$ cat src/rtl/shift_unit.sv
// shift_unit: iterative barrel-less shifter. It performs one 1-bit step per
// clock in the captured mode (LSL, LSR, ASR, ROR), so the latency equals the
// shift amount.
//
// Ports:
//   clk, reset          - rising-edge clock, asynchronous active-high reset
//   in_valid/in_ready   - request handshake (in_data, in_mode, in_amt)
//   out_valid/out_ready - result handshake (out_data, out_carry, out_zero)
//   state_dbg           - current FSM state, for observation only
//
// Handshake: a transfer happens on a rising edge where valid && ready are both
// high. The producer holds its payload stable until that edge. in_ready is
// high only in IDLE and out_valid is high only in DONE, so a new request can
// never be accepted on the same edge that a result is consumed.
module shift_unit #(
  parameter int WIDTH = 16,
  parameter int AMT_W = $clog2(WIDTH)
) (
  input  logic             clk,
  input  logic             reset,
  input  logic             in_valid,
  output logic             in_ready,
  input  logic [WIDTH-1:0] in_data,
  input  logic [1:0]       in_mode,
  input  logic [AMT_W-1:0] in_amt,
  output logic             out_valid,
  input  logic             out_ready,
  output logic [WIDTH-1:0] out_data,
  output logic             out_carry,
  output logic             out_zero,
  output logic [1:0]       state_dbg
);

  typedef enum logic [1:0] {
    IDLE  = 2'd0,
    SHIFT = 2'd1,
    DONE  = 2'd2
  } state_t;

  localparam logic [1:0] MODE_LSL = 2'b00;
  localparam logic [1:0] MODE_LSR = 2'b01;
  localparam logic [1:0] MODE_ASR = 2'b10;

  state_t           state_q, state_d;
  logic [WIDTH-1:0] work_q, work_d;
  logic [1:0]       mode_q, mode_d;
  logic [AMT_W-1:0] count_q, count_d;
  logic [WIDTH-1:0] res_q, res_d;
  logic             carry_q, carry_d;
  logic             zero_q, zero_d;

  // One 1-bit step of the captured mode applied to the working register.
  logic [WIDTH-1:0] step_data;
  logic             step_carry;

  always_comb begin
    step_data  = work_q;
    step_carry = 1'b0;
    case (mode_q)
      MODE_LSL: begin
        step_data  = {work_q[WIDTH-2:0], 1'b0};
        step_carry = work_q[WIDTH-1];
      end
      MODE_LSR: begin
        step_data  = {1'b0, work_q[WIDTH-1:1]};
        step_carry = work_q[0];
      end
      MODE_ASR: begin
        step_data  = {work_q[WIDTH-1], work_q[WIDTH-1:1]};
        step_carry = work_q[0];
      end
      default: begin // ROR
        step_data  = {work_q[0], work_q[WIDTH-1:1]};
        step_carry = work_q[0];
      end
    endcase
  end

  always_comb begin
    state_d = state_q;
    work_d  = work_q;
    mode_d  = mode_q;
    count_d = count_q;
    res_d   = res_q;
    carry_d = carry_q;
    zero_d  = zero_q;
    case (state_q)
      IDLE: begin
        if (in_valid) begin
          work_d = in_data;
          mode_d = in_mode;
          if (in_amt == '0) begin
            // Zero-distance request: the result is the operand itself.
            res_d   = in_data;
            carry_d = 1'b0;
            zero_d  = (in_data == '0);
            count_d = '0;
            state_d = DONE;
          end else begin
            count_d = in_amt;
            state_d = SHIFT;
          end
        end
      end
      SHIFT: begin
        work_d  = step_data;
        count_d = count_q - 1'b1;
        // The final step publishes straight into the result registers, so
        // the outputs only change when a result becomes valid.
        if (count_q == AMT_W'(1)) begin
          res_d   = step_data;
          carry_d = step_carry;
          zero_d  = (step_data == '0);
          state_d = DONE;
        end
      end
      DONE: begin
        if (out_ready) state_d = IDLE;
      end
      default: state_d = IDLE;
    endcase
  end

  always_ff @(posedge clk or posedge reset) begin
    if (reset) begin
      state_q <= IDLE;
      work_q  <= '0;
      mode_q  <= '0;
      count_q <= '0;
      res_q   <= '0;
      carry_q <= 1'b0;
      zero_q  <= 1'b1;
    end else begin
      state_q <= state_d;
      work_q  <= work_d;
      mode_q  <= mode_d;
      count_q <= count_d;
      res_q   <= res_d;
      carry_q <= carry_d;
      zero_q  <= zero_d;
    end
  end

  assign in_ready  = (state_q == IDLE);
  assign out_valid = (state_q == DONE);
  assign out_data  = res_q;
  assign out_carry = carry_q;
  assign out_zero  = zero_q;
  assign state_dbg = state_q;

endmodule
$ cat config.mk
export PLATFORM = asap7
export DESIGN_NAME = shift_unit
export DESIGN_NICKNAME = d
export VERILOG_FILES = /design/src/rtl/shift_unit.sv
export SDC_FILE = /design/constraint.sdc
export NUM_CORES = 1
export LEC_CHECK = 0
export BUFFER_PORTS_ARGS = -buffer_cell BUFx2_ASAP7_75t_R
export CAP_MARGIN = 10
export CORE_MARGIN = 0.5
export CORE_UTILIZATION = 30
export CORNER = BC
export DETAILED_ROUTE_END_ITERATION = 7
export SLEW_MARGIN = 20
export SYNTH_ARGS = -nofsm -noshare
export SYNTH_HDL_FRONTEND = slang
export SYNTH_SLANG_ARGS = --single-unit
$ cat constraint.sdc
# times in ps, capacitances in fF
create_clock -name clk -period 200 [get_ports clk]
set_input_delay 20 -clock clk [delete_from_list [all_inputs] [get_ports clk]]
set_output_delay 20 -clock clk [all_outputs]
set_load 3 [all_outputs]
; Word-level counts from Yosys, hierarchy flattened
; Cells that the tools add are included.
[totals]
register_bits = 42
inputBits = 26
out_inout_bits = 22
word_cells = 51
[classes]
add_sub_neg = 1
n_eq_ne = 9
n_mux = 24
n_reduce_logical = 10
[ops]
columns = operator, n
row1 = two-way mux 16 bit, 4
row2 = one-hot mux 16 bit (2 select lines), 2
row3 = one-hot mux 16 bit (3 select lines), 1
row4 = zero test 16 bit, 2
row5 = two-way mux 2 bit, 4
row6 = two-way mux 4 bit, 2
row7 = one-hot mux 4 bit (2 select lines), 1
row8 = two-way mux 1 bit, 7
row9 = one-hot mux 2 bit (3 select lines), 1
row10 = equality test 2 x 1 -> 1 bit (second input constant), 2
row11 = equality test 2 bit (second input constant), 2
row12 = equality test 4 x 1 -> 1 bit (second input constant), 1
row13 = zero test 2 bit, 2
row14 = zero test 4 bit, 1
row15 = != test 2 x 1 -> 1 bit (second input constant), 2
row16 = != test 2 bit (second input constant), 2
row17 = one-hot mux 1 bit (2 select lines), 2
row18 = AND reduction 2 bit, 2
row19 = AND reduction 4 bit, 1
row20 = subtractor 4 x 1 -> 4 bit (second input constant), 1
row21 = AND reduction 3 bit, 1
row22 = nonzero test 2 bit, 1

; Longest topological paths before layout
[depth]
word_depth = 5
depth_mapped = 8
mapped_depth_nobuf = 5

; Least setup slack after synthesis
; No wires, ideal clock.
[synth_timing]
kind = register -> register
from = register mode_q[0]
to = register zero_q, in the netlist out_zero
t_arrival_ps = 167.9
t_required_ps = 185.3
slack_ps = 17.4
stages_incl_launch_ff = 6
cell_sequence = DFFASRHQNx1 NAND2x2 AND3x1 OA222x2 AND5x1 OA31x2
[synth_between]
elab_chain_cells = 5
[synth_lines]
columns = element, line_no
row1 = start: declaration, 46  ; logic [1:0] mode_q, mode_d;
row2 = start signal: assignment, 136  ; mode_q <= mode_d;
row3 = equality test 2 bit (tied with other cells), 59  ; case (mode_q)
row4 = one-hot mux 16 bit (3 select lines) (*), 59
row5 = zero test 16 bit (*), 113  ; zero_d = (step_data == '0);
row6 = two-way mux 1 bit (*), 110  ; if (count_q == AMT_W'(1)) begin
row7 = one-hot mux 1 bit (2 select lines) (*), 87  ; case (state_q)
row8 = end signal: assignment, 140  ; zero_q <= zero_d;
row9 = end: declaration, 50  ; logic zero_q, zero_d;
; Mark *: on every way between the ends. The rest lies on a longest branch, timed or not. The select of a mux whose other input is x is not followed.
; A chain may end at the register's enable or synchronous reset.

; Final worst setup path
; Same ends and word-level chain as after synthesis.

==> reports/results.ini <==
[status]
outcome=completed

[clock_tree]
cts-root-buf=BUFx4
clock_latency_ps=42
cts_tree=done
cts_buffers=5
clock_sinks=42
cts_setup_buffers=0
cts_max_path_buffers=2
htree_levels=2
cts.clk_slew.worst_paths_ps=19

[finish]
final_cells=465
diodes=0
final_area_sq_um=46.5
fin_util_pct=37.9
syn_to_final_growth_pct=25.5
nNetsFinal=408
drive_gt1_share_pct=39.4
fillers=655

[synth]
synth_xor_area_share_pct=0
synth_cells=277
synthSimpleGateAreaFrac_pct=20.9
synthFlopType=DFFASRHQNx1
ys_seq_area_share_pct=43.0
synth_cell_types=33
synth_compound_area_share_pct=25.9
syn_area_per_cell_sq_um=0.134
netlist_area_sq_um=37.0
synth-seq-cells=42
synth_comb_area_leader=compound AO/OA/AOI/OAI gates
ys_warn_count=1
synth_fa_ha_area_share_pct=0
ys_async_sr_fraction_pct=100

[sta]
setup_ws_ps=1.31
slew_headroom_pct=67.8
worstMarginPinSlew_ps=103
max_freq_mhz=5030
setup_viol=0
period_minus_slack_ps=199
rsz0062_at_grt=true
slew_viol_final=0
hold_violations=0
clock_skew_ps=2.80
min_period_over_period_pct=99.3
holdWs_ps=2.13

[routing]
drc=0
drt-total-wl_microns=778
drtIter0Drc=47
vias=2825
wl_per_cell_microns=1.67
viasPerCell=6.08
ant_nets=0
first_pass_iters=3

[die]
rows=41
initial_utilization_pct=30.2
coreArea_sq_um=123
dieArea_sq_um=147
io_pins=48
fp.dieW_microns=12.1
die_h_microns=12.1

[global_route]
overflow=0
grt_first_pass_wirelength_microns=1220
grt_pass1_vias=2641
grtUsageTotal_pct=6.39
grt_max_degree=43

[placement]
placed_area_sq_um=45.0
post-place-ws_ps=6.04
dp_cells=453
place_congestion=0.583
dp_hpwl_microns=573
port_buffers=47

[worst_setup_path]
worstPathMaxFanout=9
critical_path_class=flip-flop to flip-flop
startpoint_type=flip-flop
end_kind=flip-flop
arrival_ps=229
cp_data_required_time_ps=230
r2r_setup_slack_ps=1

[power]
max-vdd-ir-drop_mv=12.7
power.density_nw_per_um2=51800
leakagePower_uw=0.0233

[hold_path]
min_path_type=input pin to flip-flop

[run]
maxCapViolCount=0

==> what timing repair did <==
action | 4_1_cts | 5_1_grt
resized for setup | 0 | 3
setup endpoints to repair | 0 | 6
endpoints found under the hold margin | 3 | 0
hold buffers | 3 | 0
==> layout by cell type (no fill, tap or decap), types with 9 or more instances in the layout <==
master	count
AND2x2	9
AND3x1	9
AO21x1	24
BUFx2	50
BUFx3	18
DFFASRHQNx1	42
INVx1	41
NAND2x1	50
OA211x2	14
OA21x2	38
TIEHIx1	42
==> state kept, by name, summed over array words and instances (netlist names) <==
signal / flops
mode_q: 2
out_data: 16
out_carry: 1
state_dbg: 2
out_zero: 1
work_q: 16
count_q: 4
==> synth_stat cells, types with 2 or more instances <==
library cell / n / area (sq um)
OR4x1: 6 / 0.612
OA211x2: 14 / 1.63
BUFx3: 4 / 0.350
INVx1: 41 / 1.79
NAND2x1: 50 / 4.37
AO221x1: 3 / 0.437
DFFASRHQNx1: 42 / 15.9
AND4x1: 4 / 0.408
AO22x1: 2 / 0.262
OA21x2: 38 / 3.88
AND2x2: 10 / 0.875
OAI21x1: 2 / 0.233
AND3x1: 9 / 0.787
BUFx2: 6 / 0.437
BUFx6f: 5 / 0.729
AO21x1: 24 / 2.10
==> report_power, final <==
group	switching, uW	leakage, uW	internal, uW
registers	160	0.00508	584
logic	694	0.0174	744
clock network	108	0.000826	119
==> path summary, 6_finish.rpt <==
check,start,endpoint,cells past startpoint
min in group asynchronous,reset,out_data[2]$_DFFE_PP0P_,3
hold / removal,in_mode[0],mode_q[0]$_DFFE_PP0P_,3
setup reg to reg,mode_q[0]$_DFFE_PP0P_,out_zero$_DFFE_PP1P_,5
setup / recovery,mode_q[0]$_DFFE_PP0P_,out_zero$_DFFE_PP1P_,5
hold reg to reg,out_data[4]$_DFFE_PP0P_,out_data[4]$_DFFE_PP0P_,2
max in group asynchronous,reset,out_zero$_DFFE_PP1P_,3
==> cells by family after synthesis <==
family	count (synthesis)
AOI/OAI and AO/OA	90
and+or+nand+nor	85
buffers and inverters	59
DFF	42
other	1
==> per-layer routing <==
| layer | global-route usage, % | vias up | part of all wire (%) | wire [microns] |
|---|---|---|---|---|
| M3 | 12.7 | 129 | 49 | 381 |
| M4 | 1.71 | 36 | 6.4 | 50 |
| M7 | 0 | - | 0 | 0 |
| M5 | 1.34 | 0 | 2.3 | 18 |
| M1 | - | 1095 | - | - |
| M6 | 0 | 0 | 0 | 0 |
| M2 | 15.5 | 1565 | 42 | 327 |
==> worst max-delay path: stages, from the launching register on <==
cell	delay (ps)
DFFASRHQNx1	62
NAND2x2	26
AND3x1	22
OA222x2	24
AND5x1	31
OA31x2	21
==> per-stage QoR <==
step	TNS (ps)	power [uW]
2_1_floorplan	0	1920
3_3_place_gp	0	2160
3_5_place_dp	0	2170
4_1_cts	0	2400
5_1_grt	-3.14	2500
6_report	0	2410
==> layout make-up <==
cell class	count	area (sq um)	area share [%]
Multi-Input combinational cell	175	17.4	37.5
Sequential cell	42	15.9	34.2
Timing Repair Buffer	73	5.96	12.8
Tap cell	82	2.39	5.14
Inverter	43	1.94	4.17
Tie cell	42	1.84	3.95
Clock buffer	7	0.919	1.98
Clock inverter	1	0.0875	0.188
Power figures use the tool's default switching activity.
